<file path="config.mk">
export PLATFORM = ihp-sg13g2
export DESIGN_NAME = muldiv_sequencer
export DESIGN_NICKNAME = d
export VERILOG_FILES = /design/src/rtl/muldiv_pkg.sv /design/src/rtl/muldiv_core.sv /design/src/rtl/muldiv_sequencer.sv
export SDC_FILE = /design/constraint.sdc
export NUM_CORES = 1
export LEC_CHECK = 0
export BUFFER_PORTS_ARGS = -buffer_cell sg13g2_buf_1
export CAP_MARGIN = 20
export CORE_MARGIN = 17
export CORE_UTILIZATION = 50
export DETAILED_ROUTE_END_ITERATION = 6
export PLACE_DENSITY = 0.69
export SLEW_MARGIN = 20
export SYNTH_ARGS = -nofsm -noshare
export SYNTH_HDL_FRONTEND = slang
export SYNTH_SLANG_ARGS = --single-unit
</file>
<file path="constraint.sdc">
create_clock -name clk_i -period 2.35 [get_ports clk_i]
set_input_delay 0.3525 -clock clk_i [delete_from_list [all_inputs] [get_ports clk_i]]
set_output_delay 0.3525 -clock clk_i [all_outputs]
set_load 0.005 [all_outputs]
</file>
<file path="src/rtl/muldiv_pkg.sv">
// Shared definitions for the RV32M multiply/divide sequencer: funct3 codes,
// FSM state encoding, default width and a two's complement negate helper.
package muldiv_pkg;

  localparam int XLEN_DEF = 32;
  localparam int NEG_W    = 128;

  localparam logic [2:0] F3_MUL    = 3'b000;
  localparam logic [2:0] F3_MULH   = 3'b001;
  localparam logic [2:0] F3_MULHSU = 3'b010;
  localparam logic [2:0] F3_MULHU  = 3'b011;
  localparam logic [2:0] F3_DIV    = 3'b100;
  localparam logic [2:0] F3_DIVU   = 3'b101;
  localparam logic [2:0] F3_REM    = 3'b110;
  localparam logic [2:0] F3_REMU   = 3'b111;

  typedef enum logic [1:0] {
    S_IDLE = 2'd0,
    S_CALC = 2'd1,
    S_FIX  = 2'd2,
    S_DONE = 2'd3
  } state_e;

  // Wide enough for a 2*XLEN product at XLEN up to 64; callers size-cast the result.
  function automatic logic [NEG_W-1:0] negate(input logic [NEG_W-1:0] x);
    return ~x + {{(NEG_W-1){1'b0}}, 1'b1};
  endfunction

endpackage

</file>
<file path="src/rtl/muldiv_core.sv">
// Iteration datapath: one shift-add multiply or restoring-divide step per step_i
// on a {hi, lo} register pair. The divide step exists only with MULDIV_DIV_EN.
module muldiv_core
  import muldiv_pkg::*;
#(
  parameter int XLEN = XLEN_DEF
) (
  input  logic            clk_i,
  input  logic            rst_i,
  input  logic            load_i,
  input  logic            step_i,
  input  logic            is_div_i,
  input  logic [XLEN-1:0] lo_init_i,
  input  logic [XLEN-1:0] opnd_i,
  output logic [XLEN-1:0] hi_o,
  output logic [XLEN-1:0] lo_o
);

  logic [XLEN-1:0] hi_q, lo_q, opnd_q, hi_d, lo_d;
  logic [XLEN:0]   sum_s;
`ifdef MULDIV_DIV_EN
  logic [XLEN:0]   rem_sh_s, diff_s;
`endif

  // Next value of the register pair for the current operation class.
  always_comb begin
    sum_s = {1'b0, hi_q} + (lo_q[0] ? {1'b0, opnd_q} : {(XLEN+1){1'b0}});
`ifdef MULDIV_DIV_EN
    rem_sh_s = {hi_q, lo_q[XLEN-1]};
    diff_s   = rem_sh_s - {1'b0, opnd_q};
    if (is_div_i) begin
      hi_d = diff_s[XLEN] ? rem_sh_s[XLEN-1:0] : diff_s[XLEN-1:0];
      lo_d = {lo_q[XLEN-2:0], ~diff_s[XLEN]};
    end else begin
      hi_d = sum_s[XLEN:1];
      lo_d = {sum_s[0], lo_q[XLEN-1:1]};
    end
`else
    if (is_div_i) begin
      hi_d = hi_q;
      lo_d = lo_q;
    end else begin
      hi_d = sum_s[XLEN:1];
      lo_d = {sum_s[0], lo_q[XLEN-1:1]};
    end
`endif
  end

  // Register pair and latched multiplicand/divisor.
  always_ff @(posedge clk_i) begin
    if (rst_i) begin
      hi_q   <= {XLEN{1'b0}};
      lo_q   <= {XLEN{1'b0}};
      opnd_q <= {XLEN{1'b0}};
    end else if (load_i) begin
      hi_q   <= {XLEN{1'b0}};
      lo_q   <= lo_init_i;
      opnd_q <= opnd_i;
    end else if (step_i) begin
      hi_q   <= hi_d;
      lo_q   <= lo_d;
    end
  end

  assign hi_o = hi_q;
  assign lo_o = lo_q;

endmodule

</file>
<file path="src/rtl/muldiv_sequencer.sv">
// Iterative RV32M multiply/divide sequencer with fixed XLEN+3 cycle latency.
// Divide ops are implemented only when MULDIV_DIV_EN is defined; otherwise they return 0.
module muldiv_sequencer
  import muldiv_pkg::*;
#(
  parameter int XLEN = XLEN_DEF
) (
  input  logic            clk_i,
  input  logic            rst_i,
  input  logic            start_i,
  input  logic [2:0]      funct3_i,
  input  logic [XLEN-1:0] op_a_i,
  input  logic [XLEN-1:0] op_b_i,
  input  logic            flush_i,
  output logic            busy_o,
  output logic            stall_o,
  output logic            done_o,
  output logic [XLEN-1:0] result_o
);

  localparam int CW = $clog2(XLEN);
  localparam logic [CW-1:0] CNT_LAST = CW'(XLEN - 1);

  state_e            state_q;
  logic [CW-1:0]     cnt_q;
  logic [2:0]        f3_q;
  logic              neg_q, busy_q, done_q;
  logic [XLEN-1:0]   fix_q, result_q;
  logic [XLEN-1:0]   hi_s, lo_s, mag_a_s, mag_b_s, mul_res_s, fix_d;
  logic [2*XLEN-1:0] prod_s, prod_fix_s;
  logic              accept_s, sa_s, sb_s, neg_s;
`ifdef MULDIV_DIV_EN
  logic [XLEN-1:0]   a_raw_q, div_raw_s, div_res_s;
  logic              div0_q, ovf_q;
`endif

  assign accept_s = (state_q == S_IDLE) && start_i && !flush_i;

  // Operand signedness, magnitudes and the sign the final result must carry.
  always_comb begin
    case (funct3_i)
      F3_MULH, F3_DIV, F3_REM: begin
        sa_s = op_a_i[XLEN-1];
        sb_s = op_b_i[XLEN-1];
      end
      F3_MULHSU: begin
        sa_s = op_a_i[XLEN-1];
        sb_s = 1'b0;
      end
      default: begin
        sa_s = 1'b0;
        sb_s = 1'b0;
      end
    endcase
    mag_a_s = sa_s ? XLEN'(negate(NEG_W'(op_a_i))) : op_a_i;
    mag_b_s = sb_s ? XLEN'(negate(NEG_W'(op_b_i))) : op_b_i;
    neg_s   = (funct3_i == F3_REM) ? sa_s : (sa_s ^ sb_s);
  end

  muldiv_core #(.XLEN(XLEN)) u_core (
    .clk_i     (clk_i),
    .rst_i     (rst_i),
    .load_i    (accept_s),
    .step_i    (state_q == S_CALC),
    .is_div_i  (f3_q[2]),
    .lo_init_i (funct3_i[2] ? mag_a_s : mag_b_s),
    .opnd_i    (funct3_i[2] ? mag_b_s : mag_a_s),
    .hi_o      (hi_s),
    .lo_o      (lo_s)
  );

  // Sign fix-up, half/quotient/remainder select and architectural overrides.
  always_comb begin
    prod_s     = {hi_s, lo_s};
    prod_fix_s = neg_q ? (2*XLEN)'(negate(NEG_W'(prod_s))) : prod_s;
    mul_res_s  = (f3_q == F3_MUL) ? prod_fix_s[XLEN-1:0] : prod_fix_s[2*XLEN-1:XLEN];
`ifdef MULDIV_DIV_EN
    div_raw_s = f3_q[1] ? hi_s : lo_s;
    if (div0_q) begin
      div_res_s = f3_q[1] ? a_raw_q : {XLEN{1'b1}};
    end else if (ovf_q) begin
      div_res_s = f3_q[1] ? {XLEN{1'b0}} : {1'b1, {(XLEN-1){1'b0}}};
    end else begin
      div_res_s = neg_q ? XLEN'(negate(NEG_W'(div_raw_s))) : div_raw_s;
    end
    fix_d = f3_q[2] ? div_res_s : mul_res_s;
`else
    fix_d = f3_q[2] ? {XLEN{1'b0}} : mul_res_s;
`endif
  end

  // Control FSM; busy stays up through the done cycle so its width is XLEN+3.
  always_ff @(posedge clk_i) begin
    if (rst_i) begin
      state_q  <= S_IDLE;
      cnt_q    <= {CW{1'b0}};
      f3_q     <= 3'd0;
      neg_q    <= 1'b0;
      busy_q   <= 1'b0;
      done_q   <= 1'b0;
      fix_q    <= {XLEN{1'b0}};
      result_q <= {XLEN{1'b0}};
`ifdef MULDIV_DIV_EN
      a_raw_q  <= {XLEN{1'b0}};
      div0_q   <= 1'b0;
      ovf_q    <= 1'b0;
`endif
    end else if (flush_i && (state_q != S_IDLE)) begin
      state_q <= S_IDLE;
      busy_q  <= 1'b0;
      done_q  <= 1'b0;
    end else begin
      done_q <= 1'b0;
      case (state_q)
        S_IDLE: begin
          busy_q <= accept_s;
          if (accept_s) begin
            state_q <= S_CALC;
            cnt_q   <= {CW{1'b0}};
            f3_q    <= funct3_i;
            neg_q   <= neg_s;
`ifdef MULDIV_DIV_EN
            a_raw_q <= op_a_i;
            div0_q  <= (op_b_i == {XLEN{1'b0}});
            ovf_q   <= !funct3_i[0] && (op_a_i == {1'b1, {(XLEN-1){1'b0}}})
                       && (op_b_i == {XLEN{1'b1}});
`endif
          end
        end
        S_CALC: begin
          cnt_q <= cnt_q + {{(CW-1){1'b0}}, 1'b1};
          if (cnt_q == CNT_LAST) state_q <= S_FIX;
        end
        S_FIX: begin
          fix_q   <= fix_d;
          state_q <= S_DONE;
        end
        S_DONE: begin
          result_q <= fix_q;
          done_q   <= 1'b1;
          state_q  <= S_IDLE;
        end
        default: state_q <= S_IDLE;
      endcase
    end
  end

  assign busy_o   = busy_q;
  assign stall_o  = busy_q | (start_i & ~flush_i);
  assign done_o   = done_q;
  assign result_o = result_q;

endmodule

</file>
* Word level (Yosys, flattened, before mapping)
Cells that the tools add are included.
Word-level totals: output and inout port bits 35, logic and storage cells 76, register bits after elaboration 173
Operators by class: bitwise operators 9, $add $sub $neg 5, muxes and demuxes 20, reductions and logical operators 20, equal/unequal tests 11
Operators by type and width (number):
- two-way mux 32 bit | 10
- adder 32 x 1 -> 32 bit (second input constant) | 2
- adder 64 x 1 -> 64 bit (second input constant) | 1
- two-way mux 64 bit | 1
- inverter 32 bit | 2
- inverter 64 bit | 1
- adder 32 x 33 -> 33 bit | 1
- case mux 5 bit (2 select lines) | 1
- AND reduction 2 bit | 5
- case mux 2 bit (4 select lines) | 1
- == test 3 bit (second input constant) | 2
- AND reduction 3 bit | 2
- nonzero test 2 bit | 3
- adder 5 x 1 -> 5 bit (second input constant) | 1
- == test 5 bit (second input constant) | 1
- two-way mux 5 bit | 1
- == test 2 bit (second input constant) | 2
- two-way mux 1 bit | 4
- two-way mux 2 bit | 2
- != test 2 bit (second input constant) | 2
- OR reduction 2 bit | 2
- OR reduction 4 bit | 1
- == test 3 x 1 -> 1 bit (second input constant) | 1
- == test 3 x 2 -> 1 bit (second input constant) | 1
- other kinds (11) | 15

* Longest topological paths before layout
Gate-level depths: netlist of the first run.
word-level depth 6, mapped depth 16, depth with buffers taken out 10

* Cells and area by module
Synthesis of the first run repeated with hierarchy kept, for this count alone.
Unflattened totals: cell total of the unflattened synthesis 2064, area total of the unflattened synthesis 26662.6 um^2
By module, submodules not included:
- muldiv_sequencer | times used 1, area an instance 13897.4 um^2, cells an instance 1073, seq. area each 3772.1 um^2
- muldiv_core | times used 1, area an instance 12765.1 um^2, cells an instance 991, seq. area each 4702.9 um^2

* Least setup slack after synthesis of the first run
OpenSTA, ideal clock, no wires.
path kind in2reg, start point input port op_a_i[1], end point register u_core.lo_q[30], in the netlist u_core.lo_o[30], path buffers 3, slack 353 ps, cell stages on the path 12, data arrival time 1868 ps, library setup time 128 ps, cell sequence buf_2 -> nor4_2 -> nand4_1 -> buf_2 -> nor4_2 -> nand4_1 -> or4_1 -> buf_1 -> o21ai_1 -> xor2_1 -> mux2_1 -> a21oi_1
On the way: word-level cells in the longest chain between the ends 5
RTL lines:
- start, declared | line muldiv_sequencer.sv:12 | input logic [XLEN-1:0] op_a_i,
- inverter 32 bit | line muldiv_pkg.sv:26 | return ~x + {{(NEG_W-1){1'b0}}, 1'b1};
- adder 32 x 1 -> 32 bit | line muldiv_pkg.sv:26
- two-way mux 32 bit | line muldiv_sequencer.sv:55 | mag_a_s = sa_s ? XLEN'(negate(NEG_W'(op_a_i))) : op_a_i;
- two-way mux 32 bit | line muldiv_sequencer.sv:66 | .lo_init_i (funct3_i[2] ? mag_a_s : mag_b_s),
- two-way mux 32 bit | line muldiv_core.sv:55 | end else if (load_i) begin
- end signal, assigned | line muldiv_core.sv:53 | lo_q <= {XLEN{1'b0}};
- end signal, assigned | line muldiv_core.sv:57 | lo_q <= lo_init_i;
- end signal, assigned | line muldiv_core.sv:61 | lo_q <= lo_d;
- end, declared | line muldiv_core.sv:19 | logic [XLEN-1:0] hi_q, lo_q, opnd_q, hi_d, lo_d;
No other way between the ends. A chain may end at the register's enable or synchronous reset.

* Worst setup path after layout of the first run
start point register u_core.lo_q[0], in the netlist u_core.lo_o[0], end point register u_core.hi_q[29], in the netlist u_core.hi_o[29]
On the way: word-level cells in the longest chain between the ends 2
RTL lines:
- two-way mux 32 bit | line muldiv_core.sv:27 | sum_s = {1'b0, hi_q} + (lo_q[0] ? {1'b0, opnd_q} : {(XLEN+1){1'b0}});
- adder 32 x 33 -> 33 bit | line muldiv_core.sv:27
- end signal, assigned | line muldiv_core.sv:52 | hi_q <= {XLEN{1'b0}};
- end signal, assigned | line muldiv_core.sv:56 | hi_q <= {XLEN{1'b0}};
- end signal, assigned | line muldiv_core.sv:60 | hi_q <= hi_d;
- end, declared | line muldiv_core.sv:19
No other way between the ends.

==> impl_metrics.csv, run 1 <==
group,metric,value,unit
outcome,status,"finished, violations left",
outcome,violations,"fanout limit",
die,initial_utilization,51.1,%
critical_path,cpPeakStageDelay,270,ps
critical_path,end_kind,"flip-flop",
clocking,htree_levels,5,
die,die-area,0.0684,sq mm
critical_path,start_kind,"flip-flop",
logic_synthesis,ys_warn_count,1,
cells_and_area,final_area,0.0290,sq mm
cells_and_area,final_cell_mix,"buf_1 (315), nand2_1 (280), a21oi_1 (225)",
sta,rsz0062_at_grt,"false",
logic_synthesis,ys_ff_latch,173,
worst_hold_path,hp-class,"in -> reg",
drt,drt_iter0_drc,907,
grt,grt_pass1_vias,14286,
power_and_ir_drop,leakage,1460,nW
clocking,cts_tree,"built",
grt,grt_overflow,0,
die,num_rows,59,
drt,drc,0,
drt,num_vias,14298,
die,fp.dieH,262,um
die,pin_count,106,
cells_and_area,area.growth.synth_to_final,12.1,%
critical_path,crit_chain,"buf_2 -> buf_1 -> a21oi_1 -> or4_1 -> a21o_1 -> a21o_1 -> a21oi_1 -> a221oi_1 -> or3_1 -> a21o_1 -> a21oi_1",
drt,postRouteAntennaNets,0,
grt,antenna_found_initial,0,
grt,grt_max_degree,17,
sta,min_period,2170,ps
sta,slew_headroom,80.4,%
sta,fmax,462,MHz
sta,fin_worst_skew,10.8,ps
critical_path,crit_arrival,2410,ps
clocking,clk_latency,380,ps
power_and_ir_drop,cellPowerDensity,282,mW/mm^2
place,dp_hpwl,49000,um
power_and_ir_drop,ir_drop,6.83,mV
place,place_area,0.0274,sq mm
clocking,hold_buffers,0,
logic_synthesis,synth_area_per_cell,12.7,sq um
drt,vias_per_cell,6.10,
critical_path,critPathMaxFanout,8,
drt,first_pass_iters,5,
cells_and_area,n_antenna_cell,0,
cells_and_area,drive_gt1_share,3.24,%
sta,finalSetupViolCount,0,
die,die_w,262,um
logic_synthesis,netlist_instances,2040,
sta,finalHoldViolCount,0,
critical_path,critPathBufInv,2,
clocking,clock-root-buffer,"buf_8",
clocking,clkSinkCount,173,
grt,grt_use_total,11.3,%
grt,grt_pass1_wl,92200,um
sta,worstMarginPinSlew,492,ps
logic_synthesis,yosysSeqAreaShare,32.7,%
clocking,numCtsBuffers,49,
logic_synthesis,syn_area,0.0259,sq mm
place,routabilityCongestion,0.554,
cells_and_area,final_common_cell,"buf_1",
run,cap_violations,0,
die,taps,0,
critical_path,crit_type,"reg -> reg",
sta,post-route-period-util,92.2,%
clocking,clock_path_buffers,3,
cells_and_area,fin_nets,2403,
die,core-area,0.0506,sq mm
drt,finalWirelength,59000,um
clocking,cts_resized,0,
drt,drt-wirelength-per-cell,25.2,um
critical_path,crit_family,"compound AO/OA/AOI/OAI gates",
clocking,clk_pin_slew,30,ps
critical_path,crit_slowest_cell,"dfrbpq_1",
sta,maxSlewViolCount,0,
clocking,post-cts-setup-buffers,0,
sta,drv_fanout,1,
logic_synthesis,synth_cell_types,36,
sta,setup_tns,0,ps
critical_path,cp.required,2600,ps
place,io_buffers,105,
## routing by layer
layer   part of all wire (%)  global-route usage (%)  wire (um)  vias up
Metal5                  0.16                       0         95        -
Metal4                   4.7                   0.390       2790       10
Metal3                    48                    19.5      28200      427
Metal2                    47                    25.8      27900     6471
Metal1                     -                       -          -     7390
## state kept, by name, summed over array words and instances, names as in the netlist
name,flops
fix_q,32
result_o,32
u_core.hi_o,32
u_core.lo_o,32
u_core.opnd_q,32
cnt_q,5
f3_q,3
state_q,2
busy_o,1
done_o,1
neg_q,1
## area by class of cell
cell class,count,area (sq um)
Multi-Input combinational cell,1544,15000
Fill cell,2948,21600
Sequential cell,173,8480
Clock buffer,49,1500
Timing Repair Buffer,327,2410
Inverter,64,348
Clock inverter,13,70.8
Tie cell,173,1260
## worst register-to-register path: stages (launching register included)
cell,delay [ps]
dfrbpq_1,270
buf_2,160
buf_1,150
a21oi_1,150
or4_1,250
a21o_1,130
a21o_1,120
a21oi_1,230
a221oi_1,210
or3_1,180
a21o_1,120
a21oi_1,70
## Yosys cell counts (all sizes together)
master	count	area [sq um]
or2	29	263
buf	258	2100
a22oi	42	456
xnor2	99	1440
dfrbpq	173	8480
nand2b	37	336
a21oi	227	2070
and4	2	29.0
nand2	280	2030
o21ai	173	1570
a21o	37	470
mux2	31	562
nor3	67	630
nand3	62	562
nand3b	15	191
a221oi	31	450
inv	64	348
or4	12	174
or3	7	88.9
nor2	217	1570
xor2	43	624
nor4	23	337
nand4	25	272
tiehi	1	7.26
and2	53	481
and3	14	178
nor2b	18	167
## where the power goes
group | switching (W) | internal (W) | total (W)
Sequential | 0.0000780 | 0.00410 | 0.00418
Combinational | 0.000611 | 0.000351 | 0.000963
Clock | 0.00100 | 0.00204 | 0.00304
## cell families after synthesis
| kind of cell | after synthesis | synth area share, % |
|---|---|---|
| simple gates | 861 | 28.3 |
| compound gates | 510 | 19.4 |
| buf+inv | 322 | 9.45 |
| flops | 173 | 32.7 |
| xor+xnor | 142 | 7.96 |
| mux | 31 | 2.17 |
| other cells | 1 | 0.0280 |
## stage by stage
stage               worst slack [ps]  hold slack [ps]  util, %  std cells  total power, W
floorplan                        353              262        -       2212         0.00489
global placement                 152              285     54.2       2281         0.00513
detailed placement               118              291     54.2       2281         0.00515
CTS                              214              162     57.3       2343         0.00820
global route                  0.0309              176     57.3       2343         0.00847
finish                           184              199     57.3       2343         0.00818
## worst paths after layout
path                               startpoint                           end  slack (ps)  depth (start not counted)
setup reg to reg  u_core.lo_o[0]$_SDFFE_PP0P_  u_core.hi_o[29]$_SDFFE_PP0P_         180                         11
setup / recovery  u_core.lo_o[0]$_SDFFE_PP0P_  u_core.hi_o[29]$_SDFFE_PP0P_         180                         11
hold reg to reg      result_o[8]$_SDFFE_PP0P_      result_o[8]$_SDFFE_PP0P_         300                          2
hold / removal                        start_i           busy_o$_SDFFE_PP0P_         200                          3
Power figures use the tool's default switching activity.
==> run 2, diff against run 1 <==
CORE_MARGIN = 30   (was 17)
SETUP_SLACK_MARGIN = 0.02   (was not set)
==> run 2 against run 1 <==
The flow still finishes with violations (fanout limit). Largest cell class unchanged. Clock-buffer cell count stayed put. Clock skew is 5.6 ps higher. First-iteration DRC count is 8.9% lower.
==> impl_metrics.csv, run 2 (synthesis results as in run 1) <==
group,metric,value,unit
outcome,status,"finished, violations left",
outcome,violations,"fanout limit",
die,initial_utilization,50.3,%
drt,postRouteAntennaNets,0,
critical_path,crit_chain,"buf_1 -> buf_1 -> nand2_1 -> xnor2_1 -> or4_1 -> a21o_1 -> a21o_1 -> a21oi_2 -> a221oi_1 -> or3_1 -> a21o_1 -> a21oi_1",
drt,metal4_length,2160,um
die,taps,0,
place,routabilityCongestion,0.547,
critical_path,r2r-end,"u_core.hi_o[29]$_SDFFE_PP0P_",
drt,wl_metal2,29500,um
critical_path,crit_arrival,2430,ps
drt,drt-wirelength-per-cell,26.1,um
power_and_ir_drop,leakage,1520,nW
critical_path,crit_slowest_cell,"dfrbpq_1",
sta,rsz0062_at_grt,"false",
sta,drv_fanout,1,
critical_path,crit_end,"u_core.hi_o[29]$_SDFFE_PP0P_",
grt,grt_use_total,9.71,%
power_and_ir_drop,ir_drop,5.79,mV
drt,finalWirelength,61000,um
cells_and_area,fin_nets,2398,
critical_path,timing.rr.start,"u_core.lo_o[0]$_SDFFE_PP0P_",
die,num_rows,60,
die,core-area,0.0515,sq mm
critical_path,start_kind,"flip-flop",
critical_path,cp-startpoint,"u_core.lo_o[0]$_SDFFE_PP0P_",
critical_path,crit_type,"reg -> reg",
critical_path,r2r_cells,12,
clocking,clk_pin_slew,30,ps
worst_hold_path,hp-class,"in -> reg",
cells_and_area,drive_gt1_share,3.64,%
sta,layout_setup_ws,180,ps
drt,num_vias,14304,
place,dp_hpwl,50400,um
clocking,htree_levels,5,
clocking,cts_tree,"built",
clocking,clock_path_buffers,3,
sta,fmax,461,MHz
clocking,clkSinkCount,173,
critical_path,critPathMaxFanout,8,
die,die-area,0.0827,sq mm
drt,drt_iter0_drc,826,
die,fp.dieH,288,um
cells_and_area,area.growth.synth_to_final,12.2,%
place,place_ws,80.9,ps
cells_and_area,n_antenna_cell,0,
power_and_ir_drop,cellPowerDensity,283,mW/mm^2
sta,min_period,2170,ps
drt,vias_per_cell,6.12,
grt,grt_overflow,0,
cells_and_area,final_cell_mix,"buf_1 (303), nand2_1 (280), a21oi_1 (224)",
clocking,numCtsBuffers,49,
sta,slew_headroom,75.9,%
sta,post-route-period-util,92.3,%
critical_path,cp.required,2610,ps
die,pin_count,106,
sta,worstMarginPinSlew,604,ps
cells_and_area,final_common_cell,"buf_1",
clocking,clk_latency,380,ps
grt,grt_pass1_wl,94400,um
sta,setup_tns,0,ps
run,cap_violations,0,
critical_path,r2r_setup_slack,180,ps
grt,grt_max_degree,17,
clocking,clock-root-buffer,"buf_8",
sta,maxSlewViolCount,0,
critical_path,crit_top_cell,"a21o_1",
die,die_w,288,um
drt,dr_wl_metal3,29400,um
place,io_buffers,105,
grt,grt_pass1_vias,14155,
drt,drc,0,
critical_path,cpPeakStageDelay,280,ps
sta,fin_worst_skew,16.4,ps
critical_path,end_kind,"flip-flop",
sta,finalHoldViolCount,0,
grt,antenna_found_initial,0,
drt,first_pass_iters,5,
sta,finalSetupViolCount,0,
==> run 2: changes by cell type in the layout (fill, tap and decap cells not counted), sizes merged <==
cell  change
buf       -5
==> run 2: critical path: cells and delay by family, from the launching register on <==
kind,cells,cell delay [ps]
simple gates,3,470
flops,1,280
xor+xnor,1,140
buf+inv,2,330
compound gates,6,830
==> run 2: worst min-delay path by stage <==
stage	from	end	slack [ps]	cells after the start
after floorplan	fix_q[17]$_SDFFE_PP0P_	fix_q[17]$_SDFFE_PP0P_	260	2
after global placement	fix_q[9]$_SDFFE_PP0P_	fix_q[9]$_SDFFE_PP0P_	280	2
after detailed placement	fix_q[9]$_SDFFE_PP0P_	fix_q[9]$_SDFFE_PP0P_	290	2
after CTS	start_i	busy_o$_SDFFE_PP0P_	180	3
after global routing	start_i	busy_o$_SDFFE_PP0P_	210	3
final	start_i	busy_o$_SDFFE_PP0P_	220	3
==> run 2: what timing repair did <==
action	in CTS	in global routing
setup endpoints to repair	0	4
hold buffers	0	0
setup buffers	0	0
resized for setup	0	2
==> run 2: per-stage QoR <==
stage	total power (W)	hold slack, ps	cell area (sq um)	utilization [%]	instances
2_1_floorplan	0.00489	262	27100	-	2212
6_report	0.00823	217	29100	56.4	2338
3_5_place_dp	0.00516	288	27500	53.3	2276
4_1_cts	0.00823	185	29000	56.4	2338
5_1_grt	0.00850	213	29100	56.4	2338
3_3_place_gp	0.00514	280	27500	53.3	2276
==> run 2: cell type report <==
cell class                      instances  area [sq um]
Multi-Input combinational cell       1544         15000
Inverter                               64           348
Clock buffer                           49          1500
Tie cell                              173          1260
Fill cell                            2993         22400
Sequential cell                       173          8480
Timing Repair Buffer                  322          2430
Clock inverter                         13          70.8
==> run 2: power breakdown <==
part	internal, W	total (W)	switching (W)
Combinational	0.000353	0.000971	0.000617
Sequential	0.00410	0.00418	0.0000785
Clock	0.00204	0.00309	0.00105
Total	0.00649	0.00823	0.00174
==> run 2: per-layer routing <==
| metal | vias to the layer above | track usage [%] | part of all wire (%) |
|---|---|---|---|
| Metal4 | 4 | 0.257 | 3.5 |
| Metal1 | 7384 | - | - |
| Metal5 | - | 0 | 0.11 |
| Metal2 | 6551 | 22.5 | 48 |
| Metal3 | 365 | 16.7 | 48 |
